==> src/rtl/seg_scan_driver.sv <==
// Four-digit multiplexed BCD scan driver with a double-buffered display value
// that only changes on frame boundaries, plus optional leading-zero blanking.
module seg_scan_driver #(
  parameter int unsigned CLK_DIV = 4
) (
  input  logic        clk,
  input  logic        rst_n,
  input  logic        load_valid,
  input  logic [15:0] load_data,
  output logic        load_ready,
  input  logic        blank_lz,
  output logic [3:0]  bcd,
  output logic [3:0]  digit_en,
  output logic        frame_done
);

  localparam int unsigned PW = (CLK_DIV > 2) ? $clog2(CLK_DIV) : 1;
  localparam logic [PW-1:0] PRESC_LAST = PW'(CLK_DIV - 1);

  typedef enum logic {
    S_EMPTY,
    S_PENDING
  } load_state_t;

  load_state_t r_state;
  logic [PW-1:0] r_presc;
  logic [1:0]    r_idx;
  logic [15:0]   r_disp;
  logic [15:0]   r_pend;
  logic          r_blank;
  logic          r_load_ready;
  logic          r_frame_done;

  logic          w_dwell_end;
  logic          w_wrap;
  logic [3:0]    w_digit;
  logic          w_blanked;

  assign w_dwell_end = (r_presc == PRESC_LAST);
  assign w_wrap      = w_dwell_end && (r_idx == 2'd3);

  always_ff @(posedge clk or negedge rst_n) begin
    if (!rst_n) begin
      r_presc <= '0;
      r_idx   <= '0;
    end else if (w_dwell_end) begin
      r_presc <= '0;
      r_idx   <= r_idx + 2'd1;
    end else begin
      r_presc <= r_presc + PW'(1);
    end
  end

  // A value accepted on the wrap edge itself only becomes pending, so it
  // waits a full frame before it is committed.
  always_ff @(posedge clk or negedge rst_n) begin
    if (!rst_n) begin
      r_state      <= S_EMPTY;
      r_load_ready <= 1'b1;
      r_pend       <= '0;
      r_disp       <= '0;
      r_frame_done <= 1'b0;
      r_blank      <= 1'b0;
    end else begin
      r_frame_done <= w_wrap;
      r_blank      <= blank_lz;
      case (r_state)
        S_EMPTY: begin
          if (load_valid) begin
            r_pend       <= load_data;
            r_state      <= S_PENDING;
            r_load_ready <= 1'b0;
          end
        end
        S_PENDING: begin
          if (w_wrap) begin
            r_disp       <= r_pend;
            r_state      <= S_EMPTY;
            r_load_ready <= 1'b1;
          end
        end
        default: begin
          r_state      <= S_EMPTY;
          r_load_ready <= 1'b1;
        end
      endcase
    end
  end

  always_comb begin
    w_digit   = r_disp[3:0];
    w_blanked = 1'b0;
    case (r_idx)
      2'd0: w_digit = r_disp[3:0];
      2'd1: begin
        w_digit   = r_disp[7:4];
        w_blanked = (r_disp[15:4] == 12'h000);
      end
      2'd2: begin
        w_digit   = r_disp[11:8];
        w_blanked = (r_disp[15:8] == 8'h00);
      end
      default: begin
        w_digit   = r_disp[15:12];
        w_blanked = (r_disp[15:12] == 4'h0);
      end
    endcase
  end

  assign bcd        = (r_blank && w_blanked) ? 4'hF : w_digit;
  assign digit_en   = 4'b0001 << r_idx;
  assign load_ready = r_load_ready;
  assign frame_done = r_frame_done;

endmodule

==> config.mk <==
export PLATFORM = asap7
export DESIGN_NAME = seg_scan_driver
export DESIGN_NICKNAME = d
export VERILOG_FILES = /design/src/rtl/seg_scan_driver.sv
export SDC_FILE = /design/constraint.sdc
export NUM_CORES = 1
export LEC_CHECK = 0
export ABC_CLOCK_PERIOD_IN_PS = 280
export BUFFER_PORTS_ARGS = -buffer_cell BUFx4_ASAP7_75t_R
export CELL_PAD_IN_SITES_DETAIL_PLACEMENT = 1
export CELL_PAD_IN_SITES_GLOBAL_PLACEMENT = 2
export CORE_ASPECT_RATIO = 0.9
export CORE_MARGIN = 1
export CORE_UTILIZATION = 40
export CORNER = TC
export CTS_CLUSTER_SIZE = 25
export DETAILED_ROUTE_END_ITERATION = 7
export GPL_TIMING_DRIVEN = 0
export PLACE_DENSITY = 0.81
export SLEW_MARGIN = 20
export SYNTH_ARGS = -nofsm -noshare
export SYNTH_HDL_FRONTEND = slang
export SYNTH_SLANG_ARGS = --single-unit
==> constraint.sdc <==
# times in ps, capacitances in fF
create_clock -name clk -period 280 [get_ports clk]
set_clock_uncertainty 20 [all_clocks]
set_input_delay 42 -clock clk [delete_from_list [all_inputs] [get_ports clk]]
set_output_delay 42 -clock clk [all_outputs]
set_load 0.5 [all_outputs]
==> results of run 1 <==
-- worst register-to-register path: stages (launching register included) --
cell and delay, ps:
DFFASRHQNx1 71, BUFx2 33, OR5x1 51, BUFx6f 25, BUFx12f 25, NAND2x1 13, OA21x2 23
-- repair_timing --
action	CTS	global route
cloned	1	0
gates resized for setup	7	12
pin swaps	2	2
hold buffers	23	0
setup buffers	4	3
hold endpoints to repair	58	0
setup endpoints to repair	7	7
-- through the flow --
step / power (mW) / cell area, µm² / setup WS [ps] / util / hold slack [ps]
4_1_cts: 0.3285 / 36.83 / -48.16 / 0.5603 / 3.129
3_3_place_gp: 0.2474 / 33.99 / 6.979 / 0.5171 / 34.72
2_1_floorplan: 0.2266 / 29.39 / 30.21 / - / -4.668
5_1_grt: 0.3386 / 37.47 / -54.78 / 0.5701 / 0.02275
6_report: 0.3269 / 37.47 / -47.11 / 0.5701 / 3.456
3_5_place_dp: 0.2487 / 33.99 / 5.920 / 0.5171 / 34.60
-- power groups by stage --
stage	Sequential, mW	Combinational [mW]	Clock (mW)
2_1_floorplan	0.172	0.0546	0
3_3_place_gp	0.174	0.0730	0
3_5_place_dp	0.174	0.0743	0
4_1_cts	0.170	0.0804	0.0780
5_1_grt	0.171	0.0847	0.0825
6_report	0.170	0.0803	0.0769
-- path summary, 6_finish.rpt --
kind | end | cells after the start
setup / recovery | bcd[2] | 6
hold / removal | r_blank | 3
setup reg to reg | r_disp[4] | 6
hold reg to reg | r_disp[8] | 1
max in group asynchronous | r_pend[9] | 5
min in group asynchronous | r_disp[1] | 4
-- metal layers --
metal  track usage  wire length [µm]
M7               0                 0
M6               0                 0
M5         0.02411                19
M4         0.02138                37
M3          0.1363               280
M2          0.1589               226
-- state kept, by name, summed over array words and instances (netlist names) --
register	flops
r_disp	16
r_idx	2
r_pend	16
r_state	1
load_ready	1
r_presc	2
frame_done	1
r_blank	1
-- cell families after synthesis --
group / count (synthesis) / synth area share
and+or+nand+nor: 53 / 0.1901
AOI/OAI and AO/OA: 49 / 0.1922
DFF: 40 / 0.5477
buffers and inverters: 21 / 0.05687
xor gates and xnor gates: 2 / 0.01159
other: 1 / 0.001580
-- cell type report --
| type | count | area share |
|---|---|---|
| timing repair buffer | 59 | 0.1479 |
| inverter | 12 | 0.01479 |
| multi-input combinational | 104 | 0.2942 |
| clock buffer | 5 | 0.009728 |
| buffer | 9 | 0.03463 |
| tie | 40 | 0.04669 |
| clock inverter | 2 | 0.003891 |
| tap | 56 | 0.04358 |
| sequential | 40 | 0.4047 |
-- cells in the final DEF, fill, tap and decap left out, types with 3 or more instances in the layout --
master and instances:
AND2x4 8, AND2x2 16, OA211x2 5, BUFx6f 8, AOI21x1 20, AO21x1 16
INVx1 10, BUFx4 24, NOR2x1 17, BUFx3 3, NAND2x1 6, AND4x1 3
AO221x1 4, BUFx2 32, OA21x2 3, TIEHIx1 40, BUFx4f 4, DFFASRHQNx1 40
==> out/qor.csv, run 1 <==
stage,metric,value,unit
setup_path,Critical-path top delay cell,DFFASRHQNx1,
placed_design,DPL Wire Length,383.9,µm
hold_path,type of the worst min-delay path,primary input to register,
timing,final hold vios,0,
clock_tree,"Clk Latency, worst-skew pair",54,ps
cells_and_area,Ant. Diodes,0,
cells_and_area,Register Area,15.16,µm²
setup_path,Critical Path RT,218,ps
timing,Tcrit/Tclk final,1.168,
synthesis,Async SR Flop Fraction,1.000,
cells_and_area,nets@finish,291,
timing,RSZ-0062 raised after global routing,yes,
synthesis,Mapped Cells,166,
power,Pleak,28.41,nW
setup_path,kind of critical path,register to output port,
power,part of the power in registers,0.519,
floorplanning,DIE HEIGHT,9.892,µm
setup_path,CP startpoint,r_idx[1],
cells_and_area,Area Growth Syn to Fin,35.34,%
cells_and_area,share of cells above drive strength 1,0.4133,
clock_tree,Root Driver,BUFx2,
detailed_routing,vias per inst,5.667,
power,PwrDens,8724,mW/mm²
synthesis,"flops & latches, synth",40,
hold_path,Hold Path Origin,blank_lz,
setup_path,worst endpoint data arrival time,265,ps
global_routing,final global-route overflow total,0,
setup_path,worst path bufs/invs,3,
detailed_routing,Final ANT Viol Nets,0,
placed_design,Final GP Congestion,0.5376,
detailed_routing,final wirelength,565,µm
clock_tree,CTS tree,built,
synthesis,predominant post-synthesis flop cell,DFFASRHQNx1,
synthesis,sequential area share after synthesis,0.5477,
setup_path,CP max FO,5,
timing,Period minus WS final,327.1,ps
power,Clock Power Share,0.235,
detailed_routing,DR WL/cell,1.728,µm
floorplanning,CORE AREA,65.73,µm²
placed_design,Cells after DPL,290,
clock_tree,Max H-tree Level,2,
floorplanning,die footprint,106.5,µm²
timing,Final WS setup,-47.11,ps
synthesis,Synth area leader,DFFASRHQNx1,
cells_and_area,fin cells,327,
detailed_routing,DRC violations left,0,
cells_and_area,FILL cells,460,
detailed_routing,First-pass DRT Iterations,3,
detailed_routing,Initial DRC Count,41,
clock_tree,clk sinks,40,
global_routing,largest net degree at the start of global routing,32,
synthesis,syn_area_per_cell,0.1668,µm²
synthesis,synth warn,1,
timing,Slew HR,0.5683,
placed_design,I/O Buffers,29,
timing,Slew @ Worst Pin,138.1,ps
clock_tree,TritonCTS Buffers,5,
setup_path,Crit. End Element,output port,
power,combinational fraction of design power,0.246,
floorplanning,Boundary Pins,30,
setup_path,"CP delay by family, top",compound AO/OA/AOI/OAI gates,
timing,Setup Viol. Count Final,7,
synthesis,area of the mapped netlist,27.69,µm²
clock_tree,Clock Path Buffers,2,
synthesis,most common cell in the netlist,DFFASRHQNx1,
power,internal power,0.2222,mW
floorplanning,# rows,28,
global_routing,GRT Overall Usage,0.06941,
status,failing checks,setup timing,
cells_and_area,area of the multi-input gates,11.02,µm²
global_routing,vias in the first global route,1894,
synthesis,post-synth cell types,24,
power,Worst IR Drop VDD,2138,µV
setup_path,FF-to-FF Start,r_idx[1],
setup_path,Slowest Stage Delay on Critical Path,69,ps
timing,pins over their slew limit,0,
timing,Max Freq,3.057,GHz
setup_path,r2r setup slk,6,ps
synthesis,Synth top cells by count,"40 x DFFASRHQNx1, 20 x AOI21x1, 18 x AND2x2, 17 x NOR2x1, 16 x AO21x1",
synthesis,top-area cell type share of the netlist area,0.5477,
setup_path,Critical Path Most Common Cell,BUFx6f,
setup_path,CP startpoint kind,register,
detailed_routing,DR vias,1853,
power,sw frac,0.3203,
power,Psw,0.1047,mW
status,status,"finished, violations left",
global_routing,first-pass GRT wire length,917,µm
timing,Total Neg Setup Slack,-195.8,ps
synthesis,dominant cells by area after synthesis,"DFFASRHQNx1 55%, AOI21x1 8.4%, AND2x2 5.7%, NOR2x1 5.4%, AO21x1 5.1%",
floorplanning,Initial Utilization,0.4212,
clock_tree,clock slew at reported path FFs,37,ps
setup_path,crit-path cells,BUFx6f -> BUFx6f -> NAND2x1 -> OA211x2 -> AO221x1 -> BUFx4f,
job,Max Cap Viol,0,
floorplanning,die extent in x,10.77,µm
(Power assumes the default switching activity.)
==> run 2: changes to the inputs <==
--- a/config.mk
+++ b/config.mk
@@ -11,12 +11,13 @@
 export CELL_PAD_IN_SITES_GLOBAL_PLACEMENT = 2
 export CORE_ASPECT_RATIO = 0.9
 export CORE_MARGIN = 1
-export CORE_UTILIZATION = 40
+export CORE_UTILIZATION = 41
 export CORNER = TC
+export CTS_BUF_LIST = BUFx8_ASAP7_75t_R
 export CTS_CLUSTER_SIZE = 25
 export DETAILED_ROUTE_END_ITERATION = 7
 export GPL_TIMING_DRIVEN = 0
-export PLACE_DENSITY = 0.81
+export PLACE_DENSITY = 0.82
 export SLEW_MARGIN = 20
 export SYNTH_ARGS = -nofsm -noshare
 export SYNTH_HDL_FRONTEND = slang
==> run 2 against run 1 <==
- the flow still finishes with violations (setup timing)
- first-iteration DRC count is 59% lower
- wire length is 13% lower
- non-clock buffer count is 19 lower
- critical path type unchanged
- largest power group unchanged
- highest routed layer unchanged
==> out/qor.csv, run 2 (same netlist as run 1, synthesis figures left out) <==
stage,metric,value,unit
status,status,"finished, violations left",
status,failing checks,setup timing,
clock_tree,"Clk Latency, worst-skew pair",48,ps
floorplanning,CORE AREA,64.91,µm²
power,PwrDens,10230,mW/mm²
power,Worst IR Drop VDD,2135,µV
timing,pins over their slew limit,0,
power,total power,0.3723,mW
power,combinational fraction of design power,0.204,
timing,Slew HR,0.7029,
detailed_routing,M2 WL,202,µm
floorplanning,Initial Utilization,0.4265,
clock_tree,Max H-tree Level,2,
global_routing,GRT Overall Usage,0.06330,
setup_path,Crit. End Element,output port,
setup_path,worst endpoint data arrival time,250,ps
clock_tree,clock slew at reported path FFs,16,ps
placed_design,Final GP Congestion,0.5456,
placed_design,Setup WS pre-CTS,5.853,ps
setup_path,CP max FO,6,
timing,Tcrit/Tclk final,1.114,
global_routing,largest net degree at the start of global routing,41,
global_routing,vias in the first global route,1757,
detailed_routing,DR vias,1732,
cells_and_area,Ant. Diodes,0,
clock_tree,CTS tree,built,
power,Pleak,26.71,nW
floorplanning,DIE HEIGHT,9.796,µm
cells_and_area,FILL cells,455,
job,Max Cap Viol,0,
detailed_routing,final wirelength,494,µm
floorplanning,die footprint,104.4,µm²
placed_design,DPL Wire Length,385.5,µm
timing,Final WS setup,-32.03,ps
hold_path,type of the worst min-delay path,primary input to register,
power,internal power,0.2648,mW
timing,Max Freq,3.205,GHz
clock_tree,Clock Path Buffers,2,
setup_path,kind of critical path,register to output port,
clock_tree,Root Driver,BUFx8,
setup_path,Critical Path RT,218,ps
global_routing,first-pass GRT wire length,838,µm
cells_and_area,nets@finish,272,
detailed_routing,First-pass DRT Iterations,3,
detailed_routing,M4 WL,38,µm
setup_path,CP startpoint kind,register,
cells_and_area,most frequent cells in the layout,"40 x DFFASRHQNx1, 40 x TIEHIx1, 26 x BUFx4",
detailed_routing,DR WL/cell,1.599,µm
clock_tree,clk sinks,40,
timing,Setup Viol. Count Final,4,
floorplanning,# rows,28,
detailed_routing,Initial DRC Count,17,
global_routing,final global-route overflow total,0,
detailed_routing,vias per inst,5.605,
power,Psw,0.1075,mW
cells_and_area,fin cells,309,
detailed_routing,M3 WL,238,µm
timing,Slew @ Worst Pin,95.07,ps
detailed_routing,Final ANT Viol Nets,0,
power,part of the power in registers,0.462,
timing,hold slack final,1.008,ps
floorplanning,Boundary Pins,30,
timing,Period minus WS final,312.0,ps
timing,RSZ-0062 raised after global routing,yes,
timing,final hold vios,0,
clock_tree,TritonCTS Buffers,5,
cells_and_area,Area Growth Syn to Fin,31.49,%
power,sw frac,0.2887,
power,Clock Power Share,0.334,
placed_design,I/O Buffers,29,
cells_and_area,share of cells above drive strength 1,0.3834,
detailed_routing,DRC violations left,0,
cells_and_area,Largest regs,"r_disp (16), r_pend (16)",
floorplanning,die extent in x,10.66,µm
placed_design,Cells after DPL,290,
## run 2: repair_timing
| action | 4_1_cts | 5_1_grt |
|---|---|---|
| pin swaps | 5 | 2 |
| setup buffers | 3 | 2 |
| gates resized for setup | 11 | 3 |
| endpoints found under the hold margin | 40 | 3 |
| gates cloned | 0 | 0 |
| endpoints found under the setup margin | 7 | 5 |
| hold buffers | 3 | 3 |
## run 2: final cells by class
class	instances	area, µm²	share of cell area
flip-flops and latches	40	15.16	0.4165
multi-input cells	104	11.04	0.3032
repair buffers	40	3.995	0.1097
tie cells	40	1.750	0.04806
well taps	56	1.633	0.04485
plain buffers	9	1.181	0.03244
clock buffers	5	0.8748	0.02403
inverters	12	0.5540	0.01522
clock inverters	3	0.2187	0.006007
## run 2: worst paths after layout
| path | startpoint | to | slack [ps] | depth (start not counted) |
|---|---|---|---|---|
| worst max-delay path | r_idx[1] | bcd[1] | -32 | 6 |
| worst min-delay path | load_data[14] | r_pend[14] | 1 | 2 |
| worst max register to register | r_idx[1] | r_disp[4] | 7 | 7 |
| worst min register to register | r_pend[11] | r_disp[11] | 38 | 1 |
| max in group asynchronous | rst_n | load_ready | 181 | 2 |
| min in group asynchronous | rst_n | r_disp[3] | 4 | 2 |
## run 2: power groups by stage
stage / Combinational, mW / Clock [mW] / Sequential (mW)
2_1_floorplan: 0.0546 / 0 / 0.172
3_3_place_gp: 0.0726 / 0 / 0.175
3_5_place_dp: 0.0739 / 0 / 0.175
4_1_cts: 0.0758 / 0.127 / 0.172
5_1_grt: 0.0805 / 0.132 / 0.174
6_report: 0.0760 / 0.124 / 0.172
## run 2: layer usage
metal  GRT usage  part of all wire
M7             0                 0
M6             0                 0
M5       0.02148             0.032
M4       0.02836             0.077
M3        0.1176              0.48
M2        0.1449              0.41
## run 2: metrics by stage
step                TNS (ps)  utilization  instance area, µm²
finish                -126.0       0.5609               36.41
global route          -148.9       0.5609               36.41
CTS                   -127.4       0.5532               35.91
detailed placement         0       0.5236               33.99
global placement           0       0.5236               33.99
floorplan                  0            -               29.39
## run 2: worst max-delay path: stages, from the launching register on
cell	delay, ps
DFFASRHQNx1	59
BUFx6f	24
BUFx6f	20
NAND2x2	8
OA211x2	36
AO221x1	34
BUFx4f	19
==> run 3: changes to the inputs <==
--- a/config.mk
+++ b/config.mk
@@ -6,18 +6,18 @@
 export NUM_CORES = 1
 export LEC_CHECK = 0
 export ABC_CLOCK_PERIOD_IN_PS = 280
-export BUFFER_PORTS_ARGS = -buffer_cell BUFx4_ASAP7_75t_R
 export CELL_PAD_IN_SITES_DETAIL_PLACEMENT = 1
 export CELL_PAD_IN_SITES_GLOBAL_PLACEMENT = 2
 export CORE_ASPECT_RATIO = 0.9
 export CORE_MARGIN = 1
-export CORE_UTILIZATION = 41
+export CORE_UTILIZATION = 45
 export CORNER = TC
 export CTS_BUF_LIST = BUFx8_ASAP7_75t_R
 export CTS_CLUSTER_SIZE = 25
 export DETAILED_ROUTE_END_ITERATION = 7
+export DONT_BUFFER_PORTS = 1
 export GPL_TIMING_DRIVEN = 0
-export PLACE_DENSITY = 0.82
+export PLACE_DENSITY = 0.83
 export SLEW_MARGIN = 20
 export SYNTH_ARGS = -nofsm -noshare
 export SYNTH_HDL_FRONTEND = slang
==> run 3 against run 2 <==
- sequential power about the same
- highest routed layer unchanged
- the run ends with hold timing, setup timing unresolved
- via count up 2.1%
- power down 2.2%
- sequential share of layout area up 1.3 points
- die area down 7.2%
- sequential cell count unchanged
- register-to-register slack about the same
- hold slack worse by 4.0 ps
- clock-buffer cell count unchanged
==> out/qor.csv, run 3 (same netlist as run 1, synthesis figures left out) <==
stage,metric,value,unit
cells_and_area,share of cells above drive strength 1,0.3701,
timing,Tcrit/Tclk final,1.030,
clock_tree,CTS tree,built,
setup_path,kind of critical path,register to output port,
detailed_routing,vias per inst,5.740,
floorplanning,die extent in x,10.27,µm
detailed_routing,M2 WL,213,µm
clock_tree,clock slew at reported path FFs,15,ps
placed_design,Final GP Congestion,0.5056,
setup_path,CP max FO,6,
setup_path,R2R cell count,7,
cells_and_area,Util after Layout,0.5904,
floorplanning,Boundary Pins,30,
status,status,"finished, violations left",
placed_design,Cells after DPL,259,
timing,Setup Viol. Count Final,4,
timing,final hold vios,3,
timing,Slew HR,0.4094,
timing,Period minus WS final,288.5,ps
hold_path,type of the worst min-delay path,primary input to async pin,
clock_tree,Clock Path Buffers,2,
cells_and_area,FILL cells,428,
detailed_routing,DR vias,1768,
cells_and_area,area of the multi-input gates,10.91,µm²
clock_tree,TritonCTS Buffers,5,
clock_tree,clk sinks,40,
clock_tree,Max H-tree Level,2,
timing,pins over their slew limit,0,
detailed_routing,DR WL/cell,1.698,µm
placed_design,DPL Wire Length,358.3,µm
timing,Max Freq,3.466,GHz
global_routing,vias in the first global route,1761,
status,failing checks,"hold timing, setup timing",
clock_tree,"Clk Latency, worst-skew pair",47,ps
placed_design,I/O Buffers,0,
job,Max Cap Viol,0,
floorplanning,CORE AREA,59.84,µm²
timing,hold slack final,-2.979,ps
global_routing,final global-route overflow total,0,
power,Pleak,24.32,nW
cells_and_area,Largest regs,"r_disp (16), r_pend (16)",
setup_path,Critical Path RT,218,ps
power,Worst IR Drop VDD,2980,µV
detailed_routing,M3 WL,261,µm
cells_and_area,Ant. Diodes,0,
detailed_routing,DRC violations left,0,
cells_and_area,final instance area,35.33,µm²
cells_and_area,Area Growth Syn to Fin,27.60,%
global_routing,first-pass GRT wire length,870,µm
setup_path,CP startpoint kind,register,
setup_path,r2r setup slk,7,ps
global_routing,M2 Use GR,0.1575,
floorplanning,die footprint,96.94,µm²
timing,Final WS setup,-8.523,ps
global_routing,largest net degree at the start of global routing,41,
cells_and_area,Register Area,15.16,µm²
clock_tree,Root Driver,BUFx8,
detailed_routing,Final ANT Viol Nets,0,
detailed_routing,Initial DRC Count,17,
global_routing,M3 Use GR,0.1419,
placed_design,placed cell area,30.97,µm²
floorplanning,Initial Utilization,0.4627,
floorplanning,# rows,27,
setup_path,Crit. End Element,output port,
global_routing,GRT Overall Usage,0.07153,
cells_and_area,fin cells,308,
power,PwrDens,10300,mW/mm²
detailed_routing,M4 WL,34,µm
setup_path,worst endpoint data arrival time,227,ps
cells_and_area,most frequent cells in the layout,"40 x BUFx2, 40 x DFFASRHQNx1, 40 x TIEHIx1",
floorplanning,DIE HEIGHT,9.441,µm
detailed_routing,final wirelength,523,µm
cells_and_area,nets@finish,274,
timing,RSZ-0062 raised after global routing,yes,
detailed_routing,First-pass DRT Iterations,3,
global_routing,global routing's busiest layer,M2,
global_routing,grt M4 use,0.02850,
timing,Slew @ Worst Pin,189.0,ps
power,total power,0.3639,mW
-- run 3: cell count changes in the layout (fill, tap and decap cells not counted) --
cell,previous run,this run
OR3x1,0,1
BUFx6f,6,5
BUFx2,9,40
BUFx4f,4,2
INVx4,1,0
OR3x2,1,0
INVx1,10,11
BUFx4,26,0
INVx3,1,0
NAND2x2,2,0
NAND2x1,4,6
-- run 3: critical path, cell delays in order, from the launching register on --
cell,delay [ps]
DFFASRHQNx1,59
BUFx6f,24
BUFx6f,19
NAND2x1,8
OA211x2,36
AO221x1,32
-- run 3: cell type report --
type | count | area share
clock inverters | 2 | 0.002889
plain buffers | 9 | 0.03260
repair buffers | 42 | 0.09203
tie cells | 40 | 0.04953
inverters | 12 | 0.01568
flip-flops and latches | 40 | 0.4292
multi-input cells | 104 | 0.3087
well taps | 54 | 0.04457
clock buffers | 5 | 0.02476
-- run 3: power by group --
group | internal, mW | switching, mW
sequential | 0.155 | 0.0175
clock | 0.0624 | 0.0538
combinational | 0.0439 | 0.0318
-- run 3: stage by stage --
stage                     setup slack [ps]  setup TNS, ps
after CTS                           -10.02         -39.26
after detailed placement             15.46              0
after floorplan                      30.21              0
after global routing                -15.37         -59.64
final                               -8.523         -32.57
after global placement               20.69              0
-- run 3: path summary, 6_finish.rpt --
| kind | startpoint | endpoint |
|---|---|---|
| setup / recovery | r_idx[1] | bcd[1] |
| hold / removal | rst_n | r_idx[1] |
| setup reg to reg | r_idx[1] | r_disp[4] |
| hold reg to reg | r_pend[3] | r_disp[3] |
| max in group asynchronous | rst_n | load_ready |
| min in group clk | load_data[4] | r_pend[4] |
-- run 3: repair_timing --
| action | CTS | global route |
|---|---|---|
| setup endpoints to repair | 4 | 10 |
| endpoints found under the hold margin | 58 | 0 |
| hold buffers | 37 | 0 |
| setup buffers | 3 | 2 |
| gates resized for setup | 5 | 0 |
-- run 3: metal layers --
layer / vias to the layer above / part of all wire
M3: 68 / 0.50
M2: 1001 / 0.41
M5: 0 / 0.027
M6: 0 / 0
M7: - / 0
M1: 682 / -
M4: 17 / 0.065
